<file path="src/rtl/note_uart_tx.sv">
// Turns key-note changes into byte events and sends them as 8N1 UART frames.
// A small FIFO sits between the note encoder and the serialiser so that bursts of key changes are not lost.
module note_uart_tx #(
  parameter int CLK_FREQ   = 100_000_000,
  parameter int BAUD       = 9600,
  parameter int FIFO_DEPTH = 4
) (
  input  logic       clk,
  input  logic       rst,
  input  logic [9:0] note_in,
  input  logic       tx_en,
  output logic       uart_tx,
  output logic       busy,
  output logic       fifo_full,
  output logic       overflow,
  output logic       invalid,
  output logic [1:0] state_dbg
);

  localparam int CLKS_RAW     = CLK_FREQ / BAUD;
  localparam int CLKS_PER_BIT = (CLKS_RAW < 2) ? 2 : CLKS_RAW;
  localparam int CNT_W        = $clog2(CLKS_PER_BIT);
  localparam int PTR_W        = (FIFO_DEPTH > 1) ? $clog2(FIFO_DEPTH) : 1;
  localparam int OCC_W        = PTR_W + 1;

  typedef enum logic [1:0] {IDLE, START, DATA, STOP} state_t;

  state_t             state_q, state_d;
  logic [CNT_W-1:0]   clk_cnt_q, clk_cnt_d;
  logic [2:0]         bit_cnt_q, bit_cnt_d;
  logic [7:0]         shift_q, shift_d;
  logic               tx_q, tx_d;
  logic [9:0]         prev_q;
  logic [7:0]         mem [FIFO_DEPTH];
  logic [PTR_W-1:0]   wr_ptr_q, rd_ptr_q;
  logic [OCC_W-1:0]   count_q;
  logic               overflow_q, invalid_q;

  logic [6:0] note_bits;
  logic [2:0] oct_bits;
  logic [3:0] note_idx, oct_code;
  logic [7:0] enc_byte;
  logic       code_valid, note_event, push_req, push, pop, full, bit_end;

  assign note_bits  = note_in[6:0];
  assign oct_bits   = note_in[9:7];
  // A power-of-two test: x & (x-1) is zero only for zero or a single set bit.
  assign code_valid = ((note_bits & (note_bits - 7'd1)) == 7'd0) &&
                      ((oct_bits & (oct_bits - 3'd1)) == 3'd0);

  always_comb begin
    note_idx = 4'd0;
    for (int k = 0; k < 7; k++)
      if (note_bits[k]) note_idx = 4'(k + 1);
    case (oct_bits)
      3'b001:  oct_code = 4'd1;
      3'b010:  oct_code = 4'd2;
      3'b100:  oct_code = 4'd3;
      default: oct_code = 4'd0;
    endcase
    enc_byte = (note_bits == 7'd0) ? 8'h00 : {oct_code, note_idx};
  end

  assign full       = (count_q == OCC_W'(FIFO_DEPTH));
  assign note_event = (note_in != prev_q);
  assign push_req   = note_event && tx_en && code_valid;
  assign push       = push_req && (!full || pop);
  assign bit_end    = (clk_cnt_q == CNT_W'(CLKS_PER_BIT - 1));

  always_comb begin
    state_d   = state_q;
    clk_cnt_d = clk_cnt_q;
    bit_cnt_d = bit_cnt_q;
    shift_d   = shift_q;
    tx_d      = tx_q;
    pop       = 1'b0;
    case (state_q)
      IDLE: begin
        tx_d      = 1'b1;
        clk_cnt_d = '0;
        if (count_q != '0) begin
          pop     = 1'b1;
          shift_d = mem[rd_ptr_q];
          tx_d    = 1'b0;
          state_d = START;
        end
      end
      START: begin
        if (bit_end) begin
          clk_cnt_d = '0;
          bit_cnt_d = '0;
          tx_d      = shift_q[0];
          state_d   = DATA;
        end else clk_cnt_d = clk_cnt_q + CNT_W'(1);
      end
      DATA: begin
        if (bit_end) begin
          clk_cnt_d = '0;
          if (bit_cnt_q == 3'd7) begin
            tx_d    = 1'b1;
            state_d = STOP;
          end else begin
            bit_cnt_d = bit_cnt_q + 3'd1;
            shift_d   = {1'b0, shift_q[7:1]};
            tx_d      = shift_q[1];
          end
        end else clk_cnt_d = clk_cnt_q + CNT_W'(1);
      end
      STOP: begin
        if (bit_end) begin
          clk_cnt_d = '0;
          state_d   = IDLE;
        end else clk_cnt_d = clk_cnt_q + CNT_W'(1);
      end
      default: state_d = IDLE;
    endcase
  end

  always_ff @(posedge clk or posedge rst) begin
    if (rst) begin
      state_q    <= IDLE;
      clk_cnt_q  <= '0;
      bit_cnt_q  <= '0;
      shift_q    <= '0;
      tx_q       <= 1'b1;
      prev_q     <= '0;
      wr_ptr_q   <= '0;
      rd_ptr_q   <= '0;
      count_q    <= '0;
      overflow_q <= 1'b0;
      invalid_q  <= 1'b0;
    end else begin
      state_q    <= state_d;
      clk_cnt_q  <= clk_cnt_d;
      bit_cnt_q  <= bit_cnt_d;
      shift_q    <= shift_d;
      tx_q       <= tx_d;
      prev_q     <= note_in;
      if (push) wr_ptr_q <= wr_ptr_q + PTR_W'(1);
      if (pop)  rd_ptr_q <= rd_ptr_q + PTR_W'(1);
      count_q    <= count_q + OCC_W'(push) - OCC_W'(pop);
      overflow_q <= push_req && full && !pop;
      invalid_q  <= note_event && tx_en && !code_valid;
    end
  end

  // Storage has no reset; occupancy and pointers alone define what is valid.
  always_ff @(posedge clk) begin
    if (push) mem[wr_ptr_q] <= enc_byte;
  end

  assign uart_tx   = tx_q;
  assign busy      = (state_q != IDLE) || (count_q != '0);
  assign fifo_full = full;
  assign overflow  = overflow_q;
  assign invalid   = invalid_q;
  assign state_dbg = state_q;

endmodule
</file>
<file path="config.mk">
export PLATFORM = ihp-sg13g2
export DESIGN_NAME = note_uart_tx
export DESIGN_NICKNAME = d
export VERILOG_FILES = /design/src/rtl/note_uart_tx.sv
export SDC_FILE = /design/constraint.sdc
export NUM_CORES = 1
export LEC_CHECK = 0
export ABC_AREA = 0
export BUFFER_PORTS_ARGS = -buffer_cell sg13g2_buf_2
export CAP_MARGIN = 20
export CORE_MARGIN = 20
export CORE_UTILIZATION = 30
export DETAILED_ROUTE_END_ITERATION = 16
export PLACE_DENSITY = 0.51
export SYNTH_ARGS = -nofsm -noshare
export SYNTH_HDL_FRONTEND = slang
export SYNTH_SLANG_ARGS = --single-unit
export TNS_END_PERCENT = 30
</file>
<file path="constraint.sdc">
create_clock -name clk -period 2 [get_ports clk]
set_clock_uncertainty 0.05 [all_clocks]
set_input_delay 0.4 -clock clk [delete_from_list [all_inputs] [get_ports clk]]
set_output_delay 0.4 -clock clk [all_outputs]
set_load 0.01 [all_outputs]
</file>
==> results by group, run 1 <==
Floorplanning
  – Core footprint: ~18000 sq um
  – Chip height: 178 um
  – IO Pins: 20
  – Starting Density: around a third
  – Taps Inserted: 0
  – Die X: between 150 and 200 um
  – # rows: 35
  – Die ar.: ~32000 sq um

Setup path
  – Crit-path cells: buf_2, or3_2, o21ai_1, o21ai_1, nor3_2, nand4_1, mux2_1
  – Reg2reg start: state_dbg[0]
  – CP startpoint: note_in[2]
  – Worst r2r dst: mem[3][5]
  – Crit path max fanout: 6
  – Crit. End Element: flip-flop
  – Crit path DAT: between 1.5 and 2 ns
  – Max incr delay on CP: 0.47 ns
  – Critical path's slowest cell: nand4_1
  – WP data required: approximately 2.2 ns
  – Worst setup path class: input pin to flip-flop
  – R2R depth: 5
  – Most common cell on crit path: o21ai_1
  – R2r setup slk: about 0.51 ns
  – Startpoint Class: input pin

Clock network
  – Post-CTS Setup Inserts: 0
  – CTS tree: built
  – Max clock buf depth: 2
  – Hold buffers post-CTS: 0
  – Number of H-tree levels: 4
  – CTS Root Cell: buf_4
  – CTS Sinks: 65
  – Cts repair resizes: 0
  – Clock transition at the registers of the reported paths: roughly 0.030 ns
  – Total clock buffers created by CTS: 17
  – Clk Latency, worst-skew pair: roughly 0.33 ns

Drt
  – DRT iter0 DRCs: between 70 and 80
  – Post-route ant nets: 0
  – Metal2 WL: 4660 um
  – Avg WL per Cell: between 20 and 25 um
  – Wire length on Metal4: between 20 and 30 um
  – Routed WL: slightly below 9000 um
  – Drt first pass iters: 4
  – Drt via density: ~5.8
  – Routed vias: approximately 2100
  – DRC: 0
  – Metal3 routed WL: roughly 4000 um

Pwr
  – Total power: between 3 and 4 mW
  – Pwr Density: 475 nW/um^2
  – Leakage Power: about 760 nW
  – VDD IR max: about 0.0046 V

Job
  – Max Cap Viol: 0

STA
  – Max-slew violation count: 0
  – Period minus WS final: approximately 1.6 ns
  – Slew @ Worst Pin: between 0.4 and 0.5 ns
  – Period utilization: between 80% and 90%
  – Max-fanout violation count: 1
  – Fin. Hold Viols: 0
  – Worst slew margin: 80.2%
  – RSZ-0062 raised after global routing: no
  – Final Setup Violations: 0
  – F_max: around 610 MHz
  – Worst hold slack: between 0.1 and 0.15 ns

Global route
  – GRT Util Overall: 4.03%
  – First-pass GRT wire length: around 14000 um
  – Largest net degree at the start of global routing: 17
  – Initial antenna violation count: 0
  – Vias in the first global route: 2277
  – GRT overflow: 0

Synth
  – Synth cell types: 32
  – Sequential-to-total area share from yosys stat: between 50% and 60%
  – Mean area per synthesized cell: around 20 sq um
  – Synthesized cell area: roughly 5700 sq um
  – Predominant post-synthesis flop cell: dfrbpq_1
  – Yosys reg bits: 65
  – Yosys Warn Count: 1
  – Cells after synthesis: around 280

Worst hold path
  – Min-delay src: note_in[0]
  – Hold Crit Class: input pin to flip-flop
  – Hold path endpoint: prev_q[0]
  – Cell depth of the worst hold path: 1

Cells and area
  – Nets: roughly 360
  – Layout area overhead: 13.9%
  – Antenna diodes: 0
  – Share of layout cells above drive strength 1: 11.1%

Placement
  – Hpwl dp: roughly 6400 um
  – Port-buffer cells: 19
  – Gpl congestion: about 0.50

Run status
  – Failing checks: fanout limit
  – Outcome: finished, violations left
[critical path, delay by kind of cell]
kind            cells  cell delay, ns
compound gates      2            0.21
simple gates        3            0.86
buf+inv             1            0.09
mux                 1            0.23
[registers in the layout, summed over array words and instances (netlist names), 2 cells and up]
| name | count |
|---|---|
| wr_ptr_q | 2 |
| bit_cnt_q | 3 |
| count_q | 3 |
| mem | 20 |
| clk_cnt_q | 14 |
| shift_q | 6 |
| rd_ptr_q | 2 |
| prev_q | 10 |
| state_dbg | 2 |
[Yosys cell counts (7+ instances only)]
cell      count  area share (%)
dfrbpq_1     65              56
mux2_1       29             9.2
nor2_1       27             3.4
xnor2_1      22             5.6
nand2_1      18             2.3
inv_1        16             1.5
a21oi_1      12             1.9
o21ai_1      10             1.6
xor2_1       10             2.5
and2_1        7             1.1
nand4_1       7             1.3
nor3_1        7             1.1
[per-layer routing]
metal | part of all wire [%] | track usage, % | up-vias
Metal5 | 0 | 0 | -
Metal1 | - | - | 1154
Metal4 | 0.33 | 0 | 0
Metal3 | 46 | 6.80 | 9
Metal2 | 53 | 9.63 | 938
[where the power goes]
group / switching (mW) / internal, mW
Combinational: 0.0783 / 0.0917
Clock: 0.398 / 0.625
Sequential: 0.0477 / 1.86
[per-stage QoR]
step	worst slack (ns)	util, %	setup TNS [ns]	cell area [sq um]	std cells
after global placement	-0.00546	33.2	-0.00546	6050	328
after detailed placement	0.0212	33.2	0	6050	329
final	0.367	35.8	0	6530	361
after CTS	0.362	35.8	0	6530	361
after global routing	0.277	35.8	0	6530	361
after floorplan	0.426	-	0	5870	302
[worst max-delay path by stage]
stage / to / slack, ns / cells past startpoint
after detailed placement: mem[3][5] / 0.02 / 7
after CTS: mem[3][5] / 0.36 / 7
after floorplan: mem[2][4] / 0.43 / 9
final: mem[3][5] / 0.37 / 7
after global routing: mem[0][2] / 0.28 / 7
after global placement: mem[3][5] / -0.005 / 7
[cells by family after synthesis]
| group | after synthesis | share of synthesized area [%] |
|---|---|---|
| muxes | 34 | 12.5 |
| other | 1 | 0.127 |
| and+or+nand+nor | 97 | 15.3 |
| AOI/OAI and AO/OA | 27 | 4.65 |
| DFF | 65 | 55.6 |
| xor gates and xnor gates | 32 | 8.10 |
| buffers and inverters | 27 | 3.74 |
[cell usage in the layout (no fill, tap or decap), types with 2 or more instances in the layout]
master / instances
buf_1: 19
buf_8: 16
nand3_1: 5
dfrbpq_1: 65
and4_1: 5
or2_1: 4
and2_1: 7
tiehi: 20
nor2_1: 27
nor2b_1: 3
buf_2: 19
a21oi_1: 12
nand4_1: 7
inv_1: 31
mux2_1: 29
or3_1: 2
nor4_1: 6
nor3_1: 7
o21ai_1: 10
nand2_1: 18
mux4_1: 5
a21o_1: 3
xnor2_1: 22
xor2_1: 10
a221oi_1: 2
[area by class of cell]
type                       instances  area [sq um]
clock buffer                      17           392
clock inverter                    15          81.6
fill                            1152         11700
inverter                          16          87.1
multi-input combinational        190          2330
sequential                        65          3180
tie                               20           145
timing repair buffer              38           310
Power figures use the tool's default switching activity.
==> run 2: changes to the inputs <==
==> constraint.sdc (replaced) <==
create_clock -name clk -period 1.7 [get_ports clk]
set_clock_uncertainty 0.05 [all_clocks]
set_input_delay 0.34 -clock clk [delete_from_list [all_inputs] [get_ports clk]]
set_output_delay 0.34 -clock clk [all_outputs]
set_load 0.01 [all_outputs]
==> run 2 against run 1 <==
The flow still finishes with violations (fanout limit). Worst hold slack worse by 0.079 ns. Via count up 0.14%. Combinational power up 21%. Clock power increased by 19%. Utilization up 0.55 points. Worst setup slack got worse by 0.19 ns. Highest routed layer unchanged.
==> results by group, run 2 (synthesized netlist as in run 1, its figures left out) <==
Clock network
  – CTS Sinks: 65 (unchanged)
  – Number of H-tree levels: 4 (unchanged)
  – Max clock buf depth: 2 (unchanged)
  – Post-CTS Setup Inserts: 0 (unchanged)
  – CTS tree: built
  – CTS Root Cell: buf_4
  – Clock transition at the registers of the reported paths: 0.03 ns (about the same)
  – Cts repair resizes: 0 (unchanged)
  – Hold buffers post-CTS: 0 (unchanged)
  – Total clock buffers created by CTS: 17 (unchanged)
  – Clk Latency, worst-skew pair: 0.33 ns (about the same)

Floorplanning
  – Taps Inserted: 0 (unchanged)
  – Core footprint: 18200 sq um (unchanged)
  – # rows: 35 (unchanged)
  – Starting Density: 31.4% (unchanged)
  – IO Pins: 20 (unchanged)
  – Die ar.: 31800 sq um (unchanged)
  – Die X: 178 um (unchanged)
  – Chip height: 178 um (unchanged)

Run status
  – Failing checks: fanout limit
  – Outcome: finished, violations left

Global route
  – GRT overflow: 0 (unchanged)
  – Vias in the first global route: 2337 (+2.6%)
  – Initial antenna violation count: 0 (unchanged)
  – Largest net degree at the start of global routing: 17 (unchanged)
  – First-pass GRT wire length: 14400 um (+1.7%)
  – GRT Util Overall: 4.07% (+0.034 points)

Job
  – Max Cap Viol: 0 (unchanged)

Cells and area
  – Commonest non-fill, non-tap cells in the layout: 65 x dfrbpq_1, 31 x inv_1, 29 x mux2_1, 29 x buf_1, 27 x nor2_1
  – Layout area overhead: 15.6%
  – Most common cell after layout, fill and taps aside: dfrbpq_1
  – Largest register FFs: 20 (unchanged)
  – Share of layout cells above drive strength 1: 11.5% (+0.42 points)
  – Antenna diodes: 0 (unchanged)
  – Nets: 374 (+3.6%)
  – Largest regs: mem: 20 flops, clk_cnt_q: 14 flops, prev_q: 10 flops
  – Fin util: 36.4% (+0.55 points)
  – Reg with most FFs: mem
  – Fillcell total: 1162 (+0.87%)

Setup path
  – Reg2reg start: prev_q[8]
  – Worst setup path class: input pin to flip-flop
  – Crit path max fanout: 5 (-1)
  – R2R depth: 7 (+2)
  – Crit path DAT: 1.69 ns (-0.11 ns)
  – R2r setup slk: 0.19 ns (-0.32 ns)
  – Crit. End Element: flip-flop
  – Startpoint Class: input pin
  – WP data required: 1.86 ns (-0.30 ns)
  – Worst r2r dst: mem[3][5]

Pwr
  – Net Sw Frac: 17.0% (+0.040 points)
  – Sequential share of power: 61.4% (about the same)
  – Leakage Power: 755 nW (-0.93%)
  – Pwr Density: 552 nW/um^2 (+16%)
  – Combinational share of power: 5.6% (about the same)
  – Psw: 0.620 mW (+18%)
  – Internal power: 3.03 mW (+18%)
  – Clock network power share: 33.0% (about the same)
  – VDD IR max: 0.00469 V (+1.2%)
  – Total power: 3.66 mW (+18%)

STA
  – Slew @ Worst Pin: 0.516 ns (+0.0191 ns)
  – Fin. Hold Viols: 0 (unchanged)
  – Max-fanout violation count: 1 (unchanged)
  – Total negative slack: 0 ns (unchanged)
  – Fin worst setup slack: 0.176 ns (-0.191 ns)
  – Final Setup Violations: 0 (unchanged)
  – Worst hold slack: 0.0612 ns (-0.0792 ns)
  – Period utilization: 89.7%
  – F_max: between 600 and 700 MHz
  – Period minus WS final: 1.52 ns
  – RSZ-0062 raised after global routing: no
  – Worst slew margin: 79.4% (-0.76 points)
  – Max-slew violation count: 0 (unchanged)

Drt
  – Drt first pass iters: 4 (unchanged)
  – Routed WL: 8710 um (-0.64%)
  – Post-route ant nets: 0 (unchanged)
  – Avg WL per Cell: 23.3 um (-4.1%)
  – DRC: 0 (unchanged)
  – Drt via density: 5.63 (-3.3%)
  – Routed vias: 2104 (+0.14%)
  – DRT iter0 DRCs: 58 (-25%)

Placement
  – Gpl congestion: 0.498 (+0.38%)
  – Port-buffer cells: 19 (unchanged)
  – Hpwl dp: 6350 um (-0.24%)
  – Dpl ws: -0.191 ns (-0.212 ns)

Worst hold path
  – Hold Crit Class: input pin to flip-flop
  – Min-delay src: note_in[7]
  – Cell depth of the worst hold path: 1 (unchanged)
  – Hold path endpoint: prev_q[7]
==> run 2: area by class of cell <==
| cell class | instances | area, sq um | share of cell area [%] |
|---|---|---|---|
| clock buffer | 17 | 392 | 5.91 |
| clock inverter | 15 | 81.6 | 1.23 |
| inverter | 16 | 87.1 | 1.31 |
| multi-input combinational | 190 | 2330 | 35.1 |
| sequential | 65 | 3180 | 48.1 |
| tie | 20 | 145 | 2.19 |
| timing repair buffer | 51 | 410 | 6.19 |
==> run 2: worst max path at each step <==
stage | start | to | slack, ns | cells after the start
floorplan | note_in[5] | mem[2][4] | 0.19 | 9
global route | prev_q[7] | mem[3][5] | 0.01 | 7
finish | note_in[2] | mem[3][5] | 0.18 | 7
CTS | prev_q[7] | mem[3][5] | 0.15 | 7
detailed placement | note_in[1] | mem[3][5] | -0.19 | 7
global placement | note_in[8] | mem[3][5] | -0.19 | 9
==> run 2: power groups by stage <==
stage / clock network, mW / registers, mW / logic (mW)
final: 1.21 / 2.24 / 0.205
after floorplan: 0 / 2.25 / 0.149
after CTS: 1.24 / 2.24 / 0.209
after detailed placement: 0 / 2.26 / 0.209
after global routing: 1.30 / 2.25 / 0.233
after global placement: 0 / 2.26 / 0.204
==> run 2: routing by layer <==
metal | wire [um] | vias to the layer above | GRT usage [%]
Metal5 | 0 | - | 0
Metal4 | 28 | 0 | 0
Metal3 | 4080 | 10 | 7.10
Metal2 | 4600 | 920 | 9.40
Metal1 | - | 1174 | -
==> run 2: through the flow <==
stage	cell area (sq um)	instances
2_1_floorplan	5870	302
3_3_place_gp	6150	342
3_5_place_dp	6150	342
4_1_cts	6630	374
5_1_grt	6630	374
6_report	6630	374
==> run 2: critical path, cell delays in order <==
cell	delay, ns
buf_2	0.07
or3_2	0.19
o21ai_1	0.10
o21ai_1	0.10
nor3_2	0.17
nand4_1	0.48
mux2_1	0.23
==> run 3: changes to the inputs <==
==> constraint.sdc (replaced) <==
create_clock -name clk -period 1.5 [get_ports clk]
set_clock_uncertainty 0.05 [all_clocks]
set_input_delay 0.3 -clock clk [delete_from_list [all_inputs] [get_ports clk]]
set_output_delay 0.3 -clock clk [all_outputs]
set_load 0.01 [all_outputs]
==> run 3 against run 2 <==
Largest cell class unchanged. First-iteration DRC count up 26%. Via count increased by 2.9%. Clock power is 12% higher. Sequential cell count unchanged. Worst setup slack got worse by 0.061 ns. Register-to-register slack got worse by 0.03 ns. Sequential power is 13% higher. Largest power group unchanged. Sequential share of layout area shrank 1.2 points. Die area is the same. Critical path type is now flip-flop to primary output. The flow still finishes with violations (fanout limit).
==> results by group, run 3 (synthesized netlist as in run 1, its figures left out) <==
Drt
  – Metal2 WL: 4750 um (+3.4%)
  – Wire length on Metal4: 83 um (+200%)
  – Post-route ant nets: 0 (unchanged)
  – Routed WL: 8860 um (+1.8%)
  – Drt first pass iters: 4 (unchanged)
  – Routed vias: 2166 (+2.9%)
  – Avg WL per Cell: 23.0 um (-1.1%)
  – Drt via density: 5.63 (about the same)
  – DRC: 0 (unchanged)
  – Metal3 routed WL: 4020 um (-1.4%)
  – DRT iter0 DRCs: 73 (+26%)

Cells and area
  – Share of layout cells above drive strength 1: 13.0% (+1.5 points)
  – Commonest non-fill, non-tap cells in the layout: 65 x dfrbpq_1, 31 x inv_1, 30 x buf_1, 29 x mux2_1, 27 x nor2_1
  – Multi-input logic area: 2330 sq um (unchanged)
  – Most common cell after layout, fill and taps aside: dfrbpq_1
  – Reg with most FFs: mem
  – Layout area overhead: 18.6%
  – Antenna diodes: 0 (unchanged)
  – Fin cells: 385 (+2.9%)
  – Final Instance Area: 6800 sq um (+2.6%)
  – Largest regs: mem: 20 flops, clk_cnt_q: 14 flops, prev_q: 10 flops
  – Register Area: 3180 sq um (unchanged)
  – Fillcell total: 1167 (+0.43%)
  – Fin util: 37.3% (+0.94 points)
  – Nets: 385 (+2.9%)
  – Largest register FFs: 20 (unchanged)

STA
  – Slew @ Worst Pin: 0.328 ns (-0.188 ns)
  – Max-fanout violation count: 1 (unchanged)
  – Period utilization: approximately 90%
  – Period minus WS final: approximately 1.4 ns
  – Worst slew margin: 86.9% (+7.5 points)
  – RSZ-0062 raised after global routing: no
  – F_max: about 720 MHz
  – Final Setup Violations: 0 (unchanged)
  – Fin. Hold Viols: 0 (unchanged)
  – Max-slew violation count: 0 (unchanged)

Floorplanning
  – IO Pins: 20 (unchanged)
  – Starting Density: 31.4% (unchanged)
  – Core footprint: 18200 sq um (unchanged)
  – Chip height: 178 um (unchanged)
  – Die X: 178 um (unchanged)
  – Taps Inserted: 0 (unchanged)
  – Die ar.: 31800 sq um (unchanged)
  – # rows: 35 (unchanged)

Pwr
  – Total power: 4.15 mW (+13%)
  – VDD IR max: 0.00892 V (+90%)
  – Leakage Power: 743 nW (-1.6%)
  – Pwr Density: 610 nW/um^2 (+11%)

Clock network
  – Number of H-tree levels: 4 (unchanged)
  – Hold buffers post-CTS: 0 (unchanged)
  – CTS Sinks: 65 (unchanged)
  – CTS tree: built
  – Post-CTS Setup Inserts: 0 (unchanged)
  – Cts repair resizes: 0 (unchanged)
  – Max clock buf depth: 2 (unchanged)
  – Clk Latency, worst-skew pair: 0.33 ns (about the same)
  – Clock transition at the registers of the reported paths: 0.03 ns (about the same)
  – Total clock buffers created by CTS: 17 (unchanged)
  – CTS Root Cell: buf_4

Setup path
  – Crit. End Element: primary output
  – Crit path DAT: 1.04 ns (-0.65 ns)
  – Startpoint Class: flip-flop
  – Worst setup path class: flip-flop to primary output
  – R2r setup slk: 0.16 ns (-0.03 ns)
  – R2R depth: 6 (-1)
  – WP data required: 1.15 ns (-0.71 ns)
  – Crit path max fanout: 8 (+3)

Worst hold path
  – Cell depth of the worst hold path: 1 (unchanged)
  – Hold Crit Class: input pin to flip-flop

Placement
  – Hpwl dp: 6390 um (+0.60%)
  – Port-buffer cells: 19 (unchanged)
  – # placed instances: 350 (+2.3%)
  – Placed Area: 6270 sq um (+2.0%)
  – Gpl congestion: 0.496 (-0.38%)

Global route
  – Initial antenna violation count: 0 (unchanged)
  – Vias in the first global route: 2356 (+0.81%)
  – GRT Util Overall: 4.05% (-0.013 points)
  – First-pass GRT wire length: 14400 um (+0.20%)
  – Largest net degree at the start of global routing: 17 (unchanged)
  – GRT overflow: 0 (unchanged)

Job
  – Max Cap Viol: 0 (unchanged)

Run status
  – Outcome: finished, violations left
  – Failing checks: fanout limit
## run 3: cell types whose count changed in the layout (fill, tap and decap cells not counted)
cell           before  now
buf_4               1    5
dlygate4sd3_1       0    3
buf_8              16   18
buf_1              29   30
buf_2              22   23
## run 3: cell type report
class,instances,share of cell area (%)
sequential,65,46.8
multi-input combinational,190,34.2
timing repair buffer,62,8.54
clock buffer,17,5.77
tie,20,2.14
inverter,16,1.28
clock inverter,15,1.20
## run 3: per-layer routing
metal   track usage (%)  share of wire (%)  vias to the layer above
Metal2             9.83                 54                      952
Metal5                0                  0                        -
Metal3             6.72                 45                       12
Metal1                -                  -                     1202
Metal4                0               0.94                        0
## run 3: metrics by stage
stage | hold slack [ns] | worst slack (ns) | TNS (ns)
floorplan | 0.213 | 0.0261 | 0
global placement | 0.229 | -0.102 | -1.88
detailed placement | 0.230 | -0.112 | -1.81
CTS | 0.0158 | 0.0939 | 0
global route | 0.00525 | 0.0209 | 0
finish | 0.0397 | 0.115 | 0
## run 3: worst paths after layout
path	from	end
min in group asynchronous	rst	clk_cnt_q[8]
setup / recovery	count_q[0]	busy
setup reg to reg	clk_cnt_q[2]	clk_cnt_q[13]
hold reg to reg	shift_q[0]	shift_q[0]
max in group asynchronous	rst	rd_ptr_q[0]
hold / removal	note_in[4]	prev_q[4]
## run 3: where the power goes
| group | internal [mW] | switching, mW | total, mW |
|---|---|---|---|
| clock network | 0.833 | 0.529 | 1.36 |
| logic | 0.138 | 0.109 | 0.247 |
| registers | 2.48 | 0.0625 | 2.54 |
## run 3: worst max-delay path: stages (launching register included)
cell      delay (ns)
dfrbpq_1        0.24
nor3_1          0.16
buf_1           0.14
nand2_1         0.07
buf_2           0.10
